The PDK used here is IHP SG13G2 with a modified .lib file: the timing, capacitance and power values were changed, while the .lef, .gds and wire RC files are unchanged. All results below are for the modified .lib, and differ from what the original PDK gives.

File: config.mk
export PLATFORM = ihp-sg13g2
export DESIGN_NAME = truth_table_sweeper
export DESIGN_NICKNAME = d
export VERILOG_FILES = /design/src/rtl/truth_table_sweeper_pkg.sv /design/src/rtl/truth_table_sweeper_sync2.sv /design/src/rtl/truth_table_sweeper.sv
export SDC_FILE = /design/constraint.sdc
export NUM_CORES = 1
export LEC_CHECK = 0
export BUFFER_PORTS_ARGS = -buffer_cell sg13g2_buf_4
export CAP_MARGIN = 20
export CORE_MARGIN = 20
export CORE_UTILIZATION = 60
export CTS_BUF_LIST = sg13g2_buf_8 sg13g2_buf_16
export CTS_CLUSTER_DIAMETER = 100
export CTS_CLUSTER_SIZE = 6
export DETAILED_ROUTE_END_ITERATION = 8
export HOLD_SLACK_MARGIN = 0.15
export LIB_FILES = /design/modified/sg13g2_stdcell_typ_1p20V_25C.lib
export PLACE_DENSITY = 0.82
export SYNTH_ARGS = -nofsm -noshare
export SYNTH_HDL_FRONTEND = slang
export SYNTH_SLANG_ARGS = --single-unit
File: constraint.sdc
create_clock -name clk -period 1.8 [get_ports clk]
set_input_delay 0.09 -clock clk [delete_from_list [all_inputs] [get_ports clk]]
set_output_delay 0.09 -clock clk [all_outputs]
set_load 0.1 [all_outputs]
File: src/rtl/truth_table_sweeper_pkg.sv
// Shared types and helpers for the 3-input gate truth-table sweeper.
package truth_table_sweeper_pkg;

  localparam int NUM_VECTORS = 8;

  typedef enum logic [1:0] {IDLE, SETTLE, SAMPLE, DONE} state_e;

  // Vector 000 lands in the MSB so the captured word reads like the gate's hex code.
  function automatic logic [2:0] vec_to_bit(input logic [2:0] idx);
    return 3'd7 - idx;
  endfunction

endpackage

File: src/rtl/truth_table_sweeper_sync2.sv
// Generic 2-flop synchroniser for asynchronous gate outputs.
module truth_table_sweeper_sync2 #(
  parameter int W = 1
) (
  input  logic         clk,
  input  logic         rst_n,
  input  logic [W-1:0] d,
  output logic [W-1:0] q
);

  logic [W-1:0] meta;

  always_ff @(posedge clk or negedge rst_n) begin
    if (!rst_n) begin
      meta <= '0;
      q    <= '0;
    end else begin
      meta <= d;
      q    <= meta;
    end
  end

endmodule

File: src/rtl/truth_table_sweeper.sv
// Drives a 3-input gate through all 8 vectors, samples its output after a
// settle time and compares the assembled truth-table word to an expected code.
module truth_table_sweeper
  import truth_table_sweeper_pkg::*;
#(
  parameter int SETTLE_CYCLES = 16,
  parameter int CNT_W         = 8
) (
  input  logic       clk,
  input  logic       rst_n,
  input  logic       start,
  input  logic       abort,
  input  logic [7:0] expected,
  input  logic       dut_out,
  output logic       drv_in1,
  output logic       drv_in2,
  output logic       drv_in3,
  output logic       busy,
  output logic       done,
  output logic [7:0] truth,
  output logic       match
);

  generate
    if (SETTLE_CYCLES < 3) begin : g_bad_settle
      $error("SETTLE_CYCLES must be at least 3");
    end
    if (CNT_W < 31 && (1 << CNT_W) <= SETTLE_CYCLES) begin : g_bad_cnt_w
      $error("CNT_W too narrow for SETTLE_CYCLES");
    end
  endgenerate

  localparam logic [CNT_W-1:0] CNT_LOAD = CNT_W'(SETTLE_CYCLES - 1);
  localparam logic [2:0]       LAST_IDX = 3'(NUM_VECTORS - 1);

  state_e           state, state_nxt;
  logic [2:0]       idx;
  logic [CNT_W-1:0] cnt;
  logic [7:0]       exp_q;
  logic             dut_sync;

  truth_table_sweeper_sync2 #(.W(1)) u_sync (
    .clk   (clk),
    .rst_n (rst_n),
    .d     (dut_out),
    .q     (dut_sync)
  );

  always_comb begin
    state_nxt = state;
    case (state)
      IDLE:    if (start) state_nxt = SETTLE;
      SETTLE:  if (cnt == '0) state_nxt = SAMPLE;
      SAMPLE:  state_nxt = (idx == LAST_IDX) ? DONE : SETTLE;
      DONE:    state_nxt = IDLE;
      default: state_nxt = IDLE;
    endcase
    // abort wins over every transition, but only once a sweep is running
    if (abort && state != IDLE) state_nxt = IDLE;
  end

  always_ff @(posedge clk or negedge rst_n) begin
    if (!rst_n) begin
      state <= IDLE;
      idx   <= '0;
      cnt   <= '0;
      exp_q <= '0;
      truth <= '0;
      match <= 1'b0;
    end else begin
      state <= state_nxt;
      if (abort && state != IDLE) begin
        idx   <= '0;
        match <= 1'b0;
      end else begin
        case (state)
          IDLE: if (start) begin
            exp_q <= expected;
            truth <= '0;
            match <= 1'b0;
            idx   <= '0;
            cnt   <= CNT_LOAD;
          end
          SETTLE: if (cnt != '0) cnt <= cnt - CNT_W'(1);
          SAMPLE: begin
            truth[vec_to_bit(idx)] <= dut_sync;
            if (idx != LAST_IDX) begin
              idx <= idx + 3'd1;
              cnt <= CNT_LOAD;
            end
          end
          DONE: begin
            match <= (truth == exp_q);
            idx   <= '0;
          end
          default: ;
        endcase
      end
    end
  end

  logic drive_vec;
  assign drive_vec = (state == SETTLE) || (state == SAMPLE);
  assign {drv_in1, drv_in2, drv_in3} = drive_vec ? idx : 3'b000;
  assign busy = (state != IDLE);
  assign done = (state == DONE);

endmodule
File: ihp-sg13g2_excerpts/config.mk
# Some lines of ihp-sg13g2/config.mk
# A value set with ?= is a default, which the design's own settings replace.
export DONT_USE_CELLS += \
sg13g2_lgcp_1 \
sg13g2_sighold \
sg13g2_slgcp_1 \
sg13g2_dfrbp_2
export IO_PLACER_V ?= Metal2
export IO_PLACER_H ?= Metal3
export CORE_MARGIN ?= 17.5
export PLACE_DENSITY ?= 0.65
export MIN_ROUTING_LAYER    ?= Metal2
export MAX_ROUTING_LAYER    ?= Metal5
File: ihp-sg13g2_excerpts/tech.lef
# Some lines of ihp-sg13g2/lef/sg13g2_tech.lef
LAYER Metal1
  TYPE ROUTING ;
  DIRECTION HORIZONTAL ;
  PITCH 0.42 ;
  WIDTH 0.16 ;
END Metal1
LAYER Metal2
  TYPE ROUTING ;
  DIRECTION VERTICAL ;
  PITCH 0.48 ;
  WIDTH 0.20 ;
END Metal2
LAYER Metal3
  TYPE ROUTING ;
  DIRECTION HORIZONTAL ;
  PITCH 0.42 ;
  WIDTH 0.20 ;
END Metal3
LAYER Metal4
  TYPE ROUTING ;
  DIRECTION VERTICAL ;
  PITCH 0.48 ;
  WIDTH 0.20 ;
END Metal4
LAYER Metal5
  TYPE ROUTING ;
  DIRECTION HORIZONTAL ;
  PITCH 0.42 ;
  WIDTH 0.20 ;
END Metal5
# Some lines of ihp-sg13g2/lef/sg13g2_stdcell.lef
SITE CoreSite
  CLASS CORE ;
  SIZE 0.48 BY 3.78 ;
END CoreSite
File: ihp-sg13g2_excerpts/setRC.tcl
# Some lines of ihp-sg13g2/setRC.tcl
# Resistance in kohm and capacitance in pF, per um of wire. Final timing uses extracted values instead.
set_layer_rc -layer Metal2 -resistance 2.53519E-03 -capacitance 1.69121E-04
set_layer_rc -layer Metal3 -resistance 1.54329E-03 -capacitance 1.82832E-04
set_layer_rc -layer Metal4 -resistance 6.31424E-04 -capacitance 1.66454E-04
set_layer_rc -layer Metal5 -resistance 6.84051E-04 -capacitance 8.57431E-05
set_wire_rc -signal -resistance 2.07259E-03 -capacitance 1.73072E-04
set_wire_rc -clock -resistance 2.48603E-03 -capacitance 1.44812E-04
File: ihp-sg13g2_excerpts/modified/cells.lib
/* Modified .lib (not the original IHP SG13G2 values) */
/* An excerpt, not the whole library; the values are the modified ones that the flow read. Cells:
   for some kinds of gate, the type with the most instances after synthesis of run 1. It also covers
   part of the worst setup path after layout of run 1. Delay tables are given for some arcs of that
   path, cut to the rows and columns near its slews and loads. Further tables are examples, with
   their first few index points only. Everything else is left out. */
/* /design/modified/sg13g2_stdcell_typ_1p20V_25C.lib (modified) */
library (sg13g2_stdcell_typ_1p20V_25C) {
  delay_model : table_lookup;
  capacitive_load_unit (1,pf);
  leakage_power_unit : "1pW";
  time_unit : "1ns";
  voltage_unit : "1V";
  input_threshold_pct_fall : 50;
  input_threshold_pct_rise : 50;
  nom_voltage : 1.2;
  output_threshold_pct_fall : 50;
  output_threshold_pct_rise : 50;
  slew_lower_threshold_pct_fall : 20;
  slew_lower_threshold_pct_rise : 20;
  slew_upper_threshold_pct_fall : 80;
  slew_upper_threshold_pct_rise : 80;
  power_lut_template (POWER_7x7ds1) {
    variable_1 : input_transition_time;
    variable_2 : total_output_net_capacitance;
  }
  lu_table_template (TIMING_DELAY_7x7ds1) {
    variable_1 : input_net_transition;
    variable_2 : total_output_net_capacitance;
  }
  power_lut_template (passive_POWER_7x1ds1) {
    variable_1 : input_transition_time;
  }
  cell (sg13g2_a21oi_1) {
    area : 9.072;
    cell_leakage_power : 106.464;
    pin (Y) {
      direction : "output";
      function : "!((A1*A2)+B1)";
      timing () {
        related_pin : "A1";
        timing_sense : negative_unate;
        timing_type : combinational;
        cell_rise (TIMING_DELAY_7x7ds1) {
          index_1 ("0.0186, 0.0966, 0.174");
          index_2 ("0.001, 0.0234");
          values ( \
            "0.0431574, 0.164407", \
            "0.066836, 0.194269", \
            "0.0797977, 0.219376" \
          );
        }
      }
    }
    pin (A1) {
      direction : "input";
      capacitance : 0.0036167;
    }
    pin (A2) {
      direction : "input";
      capacitance : 0.00365939;
    }
    pin (B1) {
      direction : "input";
      capacitance : 0.00345395;
    }
  }
  cell (sg13g2_and2_1) {
    area : 9.072;
    cell_leakage_power : 141.738;
    pin (X) {
      direction : "output";
      function : "(A*B)";
      timing () {
        related_pin : "A";
        timing_sense : positive_unate;
        timing_type : combinational;
        cell_rise (TIMING_DELAY_7x7ds1) {
          index_1 ("0.0186, 0.0966");
          index_2 ("0.001, 0.0234");
          values ( \
            "0.0682864, 0.139134", \
            "0.101442, 0.173292" \
          );
        }
      }
    }
    pin (A) {
      direction : "input";
      capacitance : 0.00312735;
    }
    pin (B) {
      direction : "input";
      capacitance : 0.00311943;
    }
  }
  cell (sg13g2_buf_1) {
    area : 7.2576;
    cell_leakage_power : 104.801;
    pin (X) {
      direction : "output";
      function : "A";
      timing () {
        related_pin : "A";
        timing_sense : positive_unate;
        timing_type : combinational;
        cell_rise (TIMING_DELAY_7x7ds1) {
          index_1 ("0.0186, 0.0966");
          index_2 ("0.0234, 0.039, 0.0648");
          values ( \
            "0.0957114, 0.13188, 0.19158", \
            "0.123859, 0.160086, 0.219693" \
          );
        }
      }
    }
    pin (A) {
      direction : "input";
      capacitance : 0.00239919;
    }
  }
  cell (sg13g2_dfrbpq_1) {
    area : 48.9888;
    cell_leakage_power : 454.359;
    pin (Q) {
      direction : "output";
      function : "IQ";
      timing () {
        related_pin : "CLK";
        timing_sense : non_unate;
        timing_type : rising_edge;
        cell_rise (TIMING_DELAY_7x7ds1) {
          index_1 ("0.0186, 0.0966");
          index_2 ("0.001, 0.0234, 0.039");
          values ( \
            "0.215711, 0.305747, 0.365523", \
            "0.267559, 0.358389, 0.418325" \
          );
        }
      }
    }
    pin (CLK) {
      direction : "input";
      capacitance : 0.00357289;
      internal_power () {
        rise_power (passive_POWER_7x1ds1) {
          index_1 ("0.0186, 0.0966");
          values ( \
            "0.0123724, 0.0119398" \
          );
        }
      }
    }
    pin (D) {
      direction : "input";
      capacitance : 0.00183131;
    }
    pin (RESET_B) {
      direction : "input";
      capacitance : 0.00656179;
    }
    ff (IQ,IQN) {
      clear : "RESET_B'";
      clocked_on : "CLK";
      next_state : "D";
    }
  }
  cell (sg13g2_inv_1) {
    area : 5.4432;
    cell_leakage_power : 85.6844;
    pin (Y) {
      direction : "output";
      function : "!(A)";
      timing () {
        related_pin : "A";
        timing_sense : negative_unate;
        timing_type : combinational;
        cell_rise (TIMING_DELAY_7x7ds1) {
          index_1 ("0.0186, 0.0966, 0.174");
          index_2 ("0.001, 0.0234, 0.039");
          values ( \
            "0.0257059, 0.106121, 0.160171", \
            "0.0497917, 0.159224, 0.215427", \
            "0.0618241, 0.201288, 0.264046" \
          );
        }
      }
    }
    pin (A) {
      direction : "input";
      capacitance : 0.00272408;
    }
  }
  cell (sg13g2_mux2_1) {
    area : 18.144;
    cell_leakage_power : 236.485;
    pin (X) {
      direction : "output";
      function : "(!S*A0)+(S*A1)";
      timing () {
        related_pin : "A0";
        timing_sense : positive_unate;
        timing_type : combinational;
        cell_rise (TIMING_DELAY_7x7ds1) {
          index_1 ("0.0186, 0.0966");
          index_2 ("0.001, 0.0234, 0.039");
          values ( \
            "0.0629876, 0.119291, 0.154682", \
            "0.0913016, 0.14787, 0.183338" \
          );
        }
      }
      internal_power () {
        related_pin : "S";
        rise_power (POWER_7x7ds1) {
          index_1 ("0.0186, 0.0966");
          index_2 ("0.001, 0.0234");
          values ( \
            "0.0087137, 0.00907908", \
            "0.00862601, 0.00897286" \
          );
        }
      }
    }
    pin (A0) {
      direction : "input";
      capacitance : 0.00380935;
    }
    pin (A1) {
      direction : "input";
      capacitance : 0.00395192;
    }
    pin (S) {
      direction : "input";
      capacitance : 0.00691892;
    }
  }
  cell (sg13g2_nand2_1) {
    area : 7.2576;
    cell_leakage_power : 85.3079;
    pin (Y) {
      direction : "output";
      function : "!(A*B)";
    }
    pin (A) {
      direction : "input";
      capacitance : 0.0026262;
    }
    pin (B) {
      direction : "input";
      capacitance : 0.00271009;
    }
  }
  cell (sg13g2_nand2_2) {
    area : 10.8864;
    pin (Y) {
      direction : "output";
      function : "!(A*B)";
      timing () {
        related_pin : "B";
        timing_sense : negative_unate;
        timing_type : combinational;
        cell_fall (TIMING_DELAY_7x7ds1) {
          index_1 ("0.0966, 0.174, 0.3294, 0.6408");
          index_2 ("0.001, 0.0468");
          values ( \
            "0.0556348, 0.165048", \
            "0.0686045, 0.195652", \
            "0.0848146, 0.245896", \
            "0.105875, 0.324446" \
          );
        }
      }
    }
    pin (A) {
      direction : "input";
      capacitance : 0.00508837;
    }
    pin (B) {
      direction : "input";
      capacitance : 0.00519895;
    }
  }
  cell (sg13g2_nand2b_1) {
    area : 9.072;
    pin (Y) {
      direction : "output";
      function : "!(!A_N*B)";
      timing () {
        related_pin : "B";
        timing_sense : negative_unate;
        timing_type : combinational;
        cell_fall (TIMING_DELAY_7x7ds1) {
          index_1 ("0.0966, 0.174");
          index_2 ("0.0234, 0.039");
          values ( \
            "0.162927, 0.225862", \
            "0.192866, 0.258937" \
          );
        }
      }
    }
    pin (A_N) {
      direction : "input";
      capacitance : 0.00204038;
    }
    pin (B) {
      direction : "input";
      capacitance : 0.00275309;
    }
  }
  cell (sg13g2_nor2_1) {
    area : 7.2576;
    cell_leakage_power : 135.995;
    pin (Y) {
      direction : "output";
      function : "!(A+B)";
    }
    pin (A) {
      direction : "input";
      capacitance : 0.00285824;
    }
    pin (B) {
      direction : "input";
      capacitance : 0.00274392;
    }
  }
  cell (sg13g2_nor2_2) {
    area : 10.8864;
    pin (Y) {
      direction : "output";
      function : "!(A+B)";
      timing () {
        related_pin : "B";
        timing_sense : negative_unate;
        timing_type : combinational;
        cell_rise (TIMING_DELAY_7x7ds1) {
          index_1 ("0.174, 0.3294");
          index_2 ("0.0234, 0.039, 0.0648");
          values ( \
            "0.198784, 0.261283, 0.356465", \
            "0.252146, 0.328025, 0.435753" \
          );
        }
      }
    }
    pin (A) {
      direction : "input";
      capacitance : 0.00545512;
    }
    pin (B) {
      direction : "input";
      capacitance : 0.00526806;
    }
  }
  cell (sg13g2_o21ai_1) {
    area : 9.072;
    cell_leakage_power : 200.091;
    pin (Y) {
      direction : "output";
      function : "!((A1+A2)*B1)";
      timing () {
        related_pin : "A1";
        timing_sense : negative_unate;
        timing_type : combinational;
        cell_rise (TIMING_DELAY_7x7ds1) {
          index_1 ("0.0186, 0.0966, 0.174");
          index_2 ("0.001, 0.0234, 0.039");
          values ( \
            "0.100262, 0.33544, 0.496476", \
            "0.143022, 0.384048, 0.545508", \
            "0.170826, 0.425647, 0.587699" \
          );
        }
      }
      internal_power () {
        related_pin : "B1";
        rise_power (POWER_7x7ds1) {
          index_1 ("0.0186, 0.0966");
          index_2 ("0.001, 0.0234, 0.039");
          values ( \
            "0.00188149, 0.00245205, 0.00244358", \
            "0.0017111, 0.00218983, 0.00223313" \
          );
        }
      }
    }
    pin (A1) {
      direction : "input";
      capacitance : 0.00441673;
    }
    pin (A2) {
      direction : "input";
      capacitance : 0.00437619;
    }
    pin (B1) {
      direction : "input";
      capacitance : 0.00420462;
    }
  }
  cell (sg13g2_or2_1) {
    area : 9.072;
    cell_leakage_power : 129.831;
    pin (X) {
      direction : "output";
      function : "(A+B)";
      timing () {
        related_pin : "A";
        timing_sense : positive_unate;
        timing_type : combinational;
        cell_rise (TIMING_DELAY_7x7ds1) {
          index_1 ("0.0186, 0.0966, 0.174");
          index_2 ("0.001, 0.0234, 0.039");
          values ( \
            "0.0822954, 0.178618, 0.24203", \
            "0.136554, 0.233641, 0.29713", \
            "0.171546, 0.269901, 0.333331" \
          );
        }
      }
    }
    pin (A) {
      direction : "input";
      capacitance : 0.00232062;
    }
    pin (B) {
      direction : "input";
      capacitance : 0.00215929;
    }
  }
  cell (sg13g2_xnor2_1) {
    area : 14.5152;
    cell_leakage_power : 270.726;
    pin (Y) {
      direction : "output";
      function : "!(A^B)";
      timing () {
        related_pin : "A";
        timing_sense : non_unate;
        timing_type : combinational;
        cell_rise (TIMING_DELAY_7x7ds1) {
          index_1 ("0.0186, 0.0966");
          index_2 ("0.001, 0.0234, 0.039");
          values ( \
            "0.0565719, 0.193872, 0.287401", \
            "0.0852153, 0.227326, 0.321234" \
          );
        }
      }
    }
    pin (A) {
      direction : "input";
      capacitance : 0.00584666;
    }
    pin (B) {
      direction : "input";
      capacitance : 0.00529184;
    }
  }
}
The following results are with the modified .lib, not the original.
# ---- Word-level counts from Yosys, hierarchy flattened
# Cells that the tools add are included.
# W data, S select, Z words.
dict set report totals {
  reg_bits 32
  inputBits 13
  romBits 0
  latch_bits 0
  n_memories 0
  elab_cells 65
  ram_bits 0
  out_inout_bits 14
}
dict set report classes {
  muxes 22
  multipliers 0
  div 0
  magnitude_cmp 2
  n_shift 0
  n_reduce_logical 17
  add_sub_neg 3
  n_eq_ne 12
  bitwise 1
}
# operator n
set op_table {}
lappend op_table {{$mux W8} 4}
lappend op_table {{$pmux W8 S3} 1}
lappend op_table {{$pmux W8 S2} 1}
lappend op_table {{$mux W3} 4}
lappend op_table {{$ne A3 B3 Y1 const B} 4}
lappend op_table {{$pmux W3 S3} 1}
lappend op_table {{$reduce_and A3 Y1} 3}
lappend op_table {{$bwmux W8} 1}
lappend op_table {{$eq A8 B8 Y1} 1}
lappend op_table {{$logic_not A8 Y1} 1}
lappend op_table {{$mux W2} 4}
lappend op_table {{$pmux W2 S4} 1}
lappend op_table {{$reduce_bool A8 Y1} 1}
lappend op_table {{$sub A8 B1 Y8 const B} 1}
lappend op_table {{$ne A2 B2 Y1 const B} 3}
lappend op_table {{$reduce_bool A3 Y1} 2}
lappend op_table {{$reduce_and A5 Y1} 1}
lappend op_table {{$eq A2 B2 Y1 const B} 2}
lappend op_table {{$lt A3 B4 Y1 const B} 1}
lappend op_table {{$reduce_and A2 Y1} 2}
lappend op_table {{$reduce_bool A2 Y1} 2}
lappend op_table {{$reduce_bool A4 Y1} 1}
lappend op_table {{$add A3 B1 Y3 const B} 1}
lappend op_table {{$demux W1 S3} 1}
lappend op_table {{10 further kinds} 13}

# ---- Logic depth before layout (Yosys ltp)
# Gate-level depths: netlist of run 1.
dict set report depth {
  ltp_word 7
  mapped_depth 6
  ltp_nobuf 4
}

# ---- Cells and area by module
# Synthesis of run 1 repeated with hierarchy kept, for this count alone.
dict set report unflattened {
  hier_cells 180
  hier_area_um2 3098.7
}
# mod cells_per_inst seq_area_each_um2 area_per_inst_um2 n_inst
set modules_own_cells {}
lappend modules_own_cells {truth_table_sweeper 178 1469.7 3000.7 1}
lappend modules_own_cells {truth_table_sweeper_sync2 2 98.0 98.0 1}

# ---- Worst setup path before layout of run 1
# OpenSTA, ideal clock, no wires.
dict set report synth_timing {
  path_kind {register to register}
  startpoint {reg truth[5]}
  endpoint {reg match}
  arrival_ps 1284
  path_buffers 0
  path_stages_with_launch 5
  required_time_ps 1604
  setup_time_ps 196
  synth_period_minus_slack_ps 1480
  setup_slack_ps 320
  path_cell_list {dfrbpq_1 -> xor2_1 -> nor4_1 -> nand4_1 -> o21ai_1}
}
dict set report synth_between {
  elab_chain_len 3
}
# item line
set synth_lines {}
lappend synth_lines {{from (decl)} truth_table_sweeper.sv:20} ;# output logic [7:0] truth,
lappend synth_lines {{from (signal, indexed assignment)} truth_table_sweeper.sv:86} ;# truth[vec_to_bit(idx)] <= dut_sync;
lappend synth_lines {{$eq A8 B8 Y1} truth_table_sweeper.sv:93} ;# match <= (truth == exp_q);
lappend synth_lines {{$pmux W1 S2} truth_table_sweeper.sv:76} ;# case (state)
lappend synth_lines {{$mux W1} truth_table_sweeper.sv:72} ;# if (abort && state != IDLE) begin
lappend synth_lines {{to (signal assigned)} truth_table_sweeper.sv:93}
lappend synth_lines {{to (decl)} truth_table_sweeper.sv:21} ;# output logic match
# Every way passes these cells.
# A chain may end at the register's enable or synchronous reset.

# ---- Final worst setup path of run 1
dict set report layout_timing {
  startpoint {reg state[1]}
  endpoint {reg truth[3]}
}
dict set report layout_between {
  elab_chain_len 4
  word_cells_on_any_way 9
  cone_classes {eq/ne (2); mux (1); bitwise (1); reduce/logical (5)}
}
# item line
set layout_lines {}
lappend layout_lines {{from (decl)} truth_table_sweeper.sv:36} ;# state_e state, state_nxt;
lappend layout_lines {{from (signal assigned)} truth_table_sweeper.sv:71} ;# state <= state_nxt;
lappend layout_lines {{parallel branches: the longest is 4 deep, another holds $reduce_and A3 Y1} -}
# Several ways; the timed one is not identified.

# ---- Cells and area after synthesis of run 1, for the excerpt's cell types
# lib_cell n total_area_um2
set synth_cell_usage {}
lappend synth_cell_usage {dfrbpq_1 32 1567.6}
lappend synth_cell_usage {o21ai_1 21 190.5}
lappend synth_cell_usage {a21oi_1 16 145.2}
lappend synth_cell_usage {nand2_1 10 72.6}
lappend synth_cell_usage {inv_1 10 54.4}
lappend synth_cell_usage {mux2_1 9 163.3}
lappend synth_cell_usage {nor2_1 9 65.3}
lappend synth_cell_usage {buf_1 6 43.5}
lappend synth_cell_usage {xnor2_1 4 58.1}
lappend synth_cell_usage {and2_1 4 36.3}
lappend synth_cell_usage {or2_1 4 36.3}
lappend synth_cell_usage {nand2b_1 3 27.2}
lappend synth_cell_usage {nand2_2 2 21.8}
lappend synth_cell_usage {nor2_2 1 10.9}
lappend synth_cell_usage {{types not in the excerpt (15)} 44 533.3}
lappend synth_cell_usage {total 175 3026.3}

# ---- Worst setup path after layout of run 1, arc by arc
# Extracted parasitics: loads include the wires, and delays are computed at the effective capacitance, not at the whole load.
dict set report layout_launch {
  path_kind {register to register}
  launch_clk_at_ns 0.1355
}
# lib_cell arc edge_in_out input_wire_delay_ns input_transition_ns fanout output_load_pF arc_delay_ns
set layout_arcs {}
lappend layout_arcs {dfrbpq_1 {CLK -> Q} {rise -> rise} 0.0000 0.0215 2 0.0082 0.2464}
lappend layout_arcs {buf_1 {A -> X} {rise -> rise} 0.0000 0.0594 8 0.0286 0.1225}
lappend layout_arcs {nand2b_1 {B -> Y} {rise -> fall} 0.0001 0.1017 7 0.0383 0.2247}
lappend layout_arcs {nor2_2 {B -> Y} {fall -> rise} 0.0005 0.2201 7 0.0429 0.2957}
lappend layout_arcs {nand2_2 {B -> Y} {rise -> fall} 0.0010 0.2610 7 0.0390 0.1986}
lappend layout_arcs {o21ai_1 {A1 -> Y} {fall -> rise} 0.0002 0.1552 1 0.0092 0.2559}
dict set report layout_capture {
  arrival_ns 1.4814
  required_time_ns 1.7042
  setup_slack_ns 0.2227
}

The following results are with the modified .lib, not the original.
==> results of run 1 <==
==> stage by stage <==
stage	power [W]	std cells
final	0.00223	225
after CTS	0.00222	225
after floorplan	0.00146	175
after detailed placement	0.00154	206
after global routing	0.00229	225
after global placement	0.00153	206
==> cell families (layout without fill, tap and decap cells) <==
kind of cell	Yosys count	count (layout)	synth area share, %
AO/OA/AOI/OAI	52	52	17.4
XOR/XNOR	8	8	3.84
buffers and inverters	17	67	3.54
flip-flops	32	32	51.8
multiplexers	9	9	5.40
AND/OR/NAND/NOR	57	57	18.0
==> layer usage <==
metal,GRT usage (%),vias to the layer above,wire length (µm)
Metal5,0,-,0
Metal2,18.8,702,3160
Metal1,-,745,-
Metal4,0,0,134
Metal3,11.6,25,2740
==> synthesized netlist by cell type, drive strengths merged <==
master,instances,share of area [%]
and2,4,1.2
nand3,2,0.60
nor4,1,0.36
or3,1,0.42
xnor2,4,1.9
buf,7,1.7
dfrbpq,32,52
mux2,9,5.4
a21oi,16,4.8
xor2,4,1.9
nor3,6,2.3
nand4,1,0.36
o21ai,21,6.3
inv,10,1.8
a22oi,4,1.4
nand2,12,3.1
and4,1,0.48
a221oi,4,1.9
a21o,7,2.9
nor2b,5,1.5
or4,3,1.4
or2,4,1.2
nor2,10,2.5
nand2b,3,0.90
nand3b,4,1.7
==> area by class of cell <==
class                   instances  area (µm²)
flip-flops and latches         32        1570
multi-input cells             126        1350
clock buffers                   9         212
repair buffers                 48         628
inverters                      10        54.4
fillers                       185         987
==> timing repair <==
action	in CTS	in global routing
endpoints found under the hold margin	10	0
hold buffers	10	0
gates resized for setup	0	0
endpoints found under the setup margin	0	0
==> worst register-to-register path, stage by stage, from the launching register on <==
cell and delay (ns):
dfrbpq_1 0.25, buf_1 0.12, nand2b_1 0.22, nor2_2 0.30, nand2_2 0.20, o21ai_1 0.26
==> power by group <==
part	total, W	internal [W]	switching [W]
combinational	0.000293	0.000155	0.000138
clock	0.000670	0.000441	0.000230
sequential	0.00127	0.00121	0.0000614
total	0.00223	0.00180	0.000429
==> registers in the layout, summed over array words and instances (netlist names) <==
| register | cells |
|---|---|
| truth | 8 |
| state | 2 |
| exp_q | 8 |
| u_sync.meta | 1 |
| u_sync.q | 1 |
| cnt | 8 |
| match | 1 |
| idx | 3 |
==> how the worst min path moves through the flow <==
stage	from	endpoint	cells past startpoint
floorplan	dut_out	u_sync.meta	0
global placement	dut_out	u_sync.meta	1
detailed placement	dut_out	u_sync.meta	1
CTS	rst_n	u_sync.meta	1
global route	rst_n	u_sync.meta	1
finish	rst_n	truth[3]	1
==> results.ini, run 1 <==
[run_status]
status=finished clean

[placed_design]
place_area_mm2=0.00344
gp_congestion=0.508
port_buffers=26
pre_cts_ws_ns=0.338
dp_hpwl_um=4340

[cells_and_area]
mostFrequentLayoutCells=32 x dfrbpq_1, 26 x buf_4, 21 x o21ai_1
syn2layout_area_growth_pct=26.0
n_antenna_cell=0
layout_commonest_cell=dfrbpq_1
final_area_mm2=0.00381
layout.nets=240
fin_util_pct=79.4
drive_above_1_share_pct=17.8

[job]
cap_viol_max_count=0

[setup_path]
startpoint=state[1]
crit_path_top_delay_cell=nor2_2
worstPathRequired_ns=1.70
rr_endpoint=truth[3]
crit_cells=5
critPathTopFamily=simple AND/OR/NAND/NOR gates
crit_end=truth[3]
worstSetupPathType=register to register
start_kind=register
cp.arrival_ns=1.48
r2r-start=state[1]
worst-path-buf-inv=1
rrSetupSlack_ns=0.22
crit_path_end_kind=register
worstPathMaxFanout=8
crit_chain=buf_1 > nand2b_1 > nor2_2 > nand2_2 > o21ai_1
ff2ff_path_depth=5
cp_slowest_stage_delay_ns=0.30

[sta]
worst_pin_slew_ns=0.411
period_share_pct=87.6
fin_ws_ns=0.223
slew_headroom_pct=83.6
rsz0062_at_grt=no
fin_crit_ns=1.58
fin_hold_ws_ns=0.195
hold_viol=0
fin_tns_setup_ns=0
drv_slew=0
drv_fanout=0
setup_viol=0
clock_skew_ns=0.00310
fmax_ghz=0.634

[cts]
insertion_delay_ns=0.14
clk_pin_slew_ns=0.02
cts_setup_buffers=0
clockBufferDepth=2
cts-buffers-inserted=9
cts-htree-levels=3
cts_tree=done
clockRootBuffer=buf_8
clkSinkCount=32

[floorplan]
n_tap_cell=0
core_mm2=0.00480
start_util_pct=63.0
io_pins=27
dieArea_mm2=0.0123
die_width_um=111
die_h_um=111
num_rows=18

[synthesis]
avgSynthCellArea_um2=17.3
synth_warnings=1
yosysSeqAreaShare_pct=51.8
synth_nets=188
postSynthCellCount=175
ys_ff_latch=32
synth_area_mm2=0.00303
ys_types=29

[power_and_ir_drop]
p_leak_nw=104
p_per_area_mw_per_mm2=585
ir_drop_uv=2480

[global_route]
overflow=0
grt_pass1_vias=1566
grt_max_degree=9
gr-usage-all-layers_pct=7.34
grt_pass1_wl_um=9990
antenna_found_initial=0

[drt]
drt_iter0_markers=84
drc=0
viasPerCell=6.54
vias=1472
drt.antenna.violating_nets=0
drt-wirelength-per-cell_um=26.8
firstDrtPassIters=4
wl_um=6040

[min_path]
hold_path_class=primary input to asynchronous set/reset pin

No activity file was read; power rests on OpenSTA's default activity.
==> inputs of run 2 (changes only) <==
SETUP_SLACK_MARGIN = 0.3   (was not set)
The following results are with the modified .lib, not the original.
==> run 2 against run 1 <==
Effect of this change: flip-flop and latch count unchanged; sequential share of layout area fell by 0.88 points; largest power group unchanged; sequential power barely moved; via count increased by 2.8%; non-clock buffer count rose by 8; clock skew fell by 0.00088 ns; power is 0.51% higher.
==> results.ini, run 2 (synthesis gave the netlist of run 1 again) <==
[cts]
cts-htree-levels=3  ; unchanged
cts-buffers-inserted=9  ; unchanged
clkSinkCount=32  ; unchanged
clockBufferDepth=2  ; unchanged
clk_pin_slew_ns=0.02  ; about the same
cts_tree=done
insertion_delay_ns=0.14  ; about the same
clockRootBuffer=buf_8

[power_and_ir_drop]
ir_drop_uv=3250  ; +31%
p_per_area_mw_per_mm2=575  ; -1.6%
p_leak_nw=99.6  ; -4.2%
finalPower_w=0.00224  ; +0.51%

[job]
cap_viol_max_count=0  ; unchanged

[cells_and_area]
reg_top3=cnt (8), exp_q (8), truth (8)
layout.nets=248  ; +3.3%
syn2layout_area_growth_pct=28.8
layout_commonest_cell=dfrbpq_1
drive_above_1_share_pct=19.3  ; +1.5 points
mostFrequentLayoutCells=32 x dfrbpq_1, 28 x buf_4, 21 x o21ai_1
n_antenna_cell=0  ; unchanged

[floorplan]
start_util_pct=63.0  ; unchanged
num_rows=18  ; unchanged
die_width_um=111  ; unchanged
io_pins=27  ; unchanged
core_mm2=0.00480  ; unchanged
die_h_um=111  ; unchanged
dieArea_mm2=0.0123  ; unchanged
n_tap_cell=0  ; unchanged

[sta]
slew_headroom_pct=82.6  ; -1.0 points
fin_crit_ns=1.42  ; -0.157 ns
drv_fanout=0  ; unchanged
clock_skew_ns=0.00223  ; -0.000877 ns
drv_slew=0  ; unchanged
worst_pin_slew_ns=0.437  ; +0.0260 ns
hold_viol=0  ; unchanged
setup_viol=0  ; unchanged
fmax_ghz=0.704  ; +11%
rsz0062_at_grt=no
period_share_pct=78.9  ; -8.7 points
fin_tns_setup_ns=0  ; unchanged

[drt]
drt-wirelength-per-cell_um=26.8  ; -0.27%
drt_iter0_markers=92  ; +9.5%
wl_um=6240  ; +3.3%
vias=1513  ; +2.8%
drt.antenna.violating_nets=0  ; unchanged
drc=0  ; unchanged
firstDrtPassIters=4  ; unchanged
viasPerCell=6.49  ; -0.74%

[placed_design]
port_buffers=26  ; unchanged
dp_hpwl_um=4340  ; unchanged
gp_congestion=0.508  ; unchanged

[setup_path]
worstPathRequired_ns=1.74  ; +0.04 ns
worstPathMaxFanout=8  ; unchanged
cp.arrival_ns=1.36  ; -0.12 ns
crit_path_end_kind=register
start_kind=register
worstSetupPathType=register to register

[global_route]
grt_pass1_wl_um=9990  ; unchanged
antenna_found_initial=0  ; unchanged
grt_pass1_vias=1566  ; unchanged
grt_max_degree=9  ; unchanged
overflow=0  ; unchanged
gr-usage-all-layers_pct=7.34  ; unchanged

[run_status]
status=finished clean

[min_path]
hold_path_class=primary input to asynchronous set/reset pin

-- run 2: repair_timing --
item,CTS,global route
setup buffers,0,8
endpoints found under the hold margin,10,0
setup endpoints to repair,0,9
resized for setup,0,2
hold buffers,10,0
-- run 2: worst max-delay path, stage by stage (launching register included) --
cell	delay, ns
dfrbpq_1	0.34
nor2b_2	0.21
buf_1	0.16
nand2_2	0.14
or4_1	0.31
o21ai_1	0.07
-- run 2: area by class of cell --
cell class / count / area [µm²]
Timing Repair Buffer: 56 / 702
Clock buffer: 9 / 212
Fill cell: 176 / 904
Inverter: 10 / 54.4
Multi-Input combinational cell: 126 / 1360
Sequential cell: 32 / 1570
-- run 2: worst paths after layout --
path	from	end	slack [ns]	cells after the start
min	rst_n	u_sync.meta	0.20	1
min reg2reg	u_sync.meta	u_sync.q	0.27	0
min in group clk	u_sync.meta	u_sync.q	0.27	0
max reg2reg	state[0]	cnt[6]	0.38	5
max in group asynchronous	rst_n	cnt[4]	1.29	2
max	state[0]	cnt[6]	0.38	5
-- run 2: power by group --
part / internal (W) / switching (W)
clock: 0.000441 / 0.000227
combinational: 0.000165 / 0.000141
sequential: 0.00121 / 0.0000620
-- run 2: layer usage --
| layer | up-vias | routed length [µm] | global-route usage [%] |
|---|---|---|---|
| Metal1 | 763 | - | - |
| Metal2 | 699 | 3170 | 18.8 |
| Metal3 | 51 | 2770 | 11.6 |
| Metal4 | 0 | 300 | 0 |
| Metal5 | - | 0 | 0 |
-- run 2: per-stage QoR --
| stage | hold WS, ns | instances | utilization, % | area [µm²] | setup WS (ns) |
|---|---|---|---|---|---|
| after floorplan | 0.134 | 175 | - | 3030 | 0.320 |
| after global placement | 0.187 | 206 | 71.6 | 3440 | 0.427 |
| after detailed placement | 0.186 | 206 | 71.6 | 3440 | 0.338 |
| after CTS | 0.186 | 225 | 79.4 | 3810 | 0.326 |
| after global routing | 0.188 | 233 | 81.2 | 3900 | 0.304 |
| final | 0.196 | 233 | 81.2 | 3900 | 0.380 |
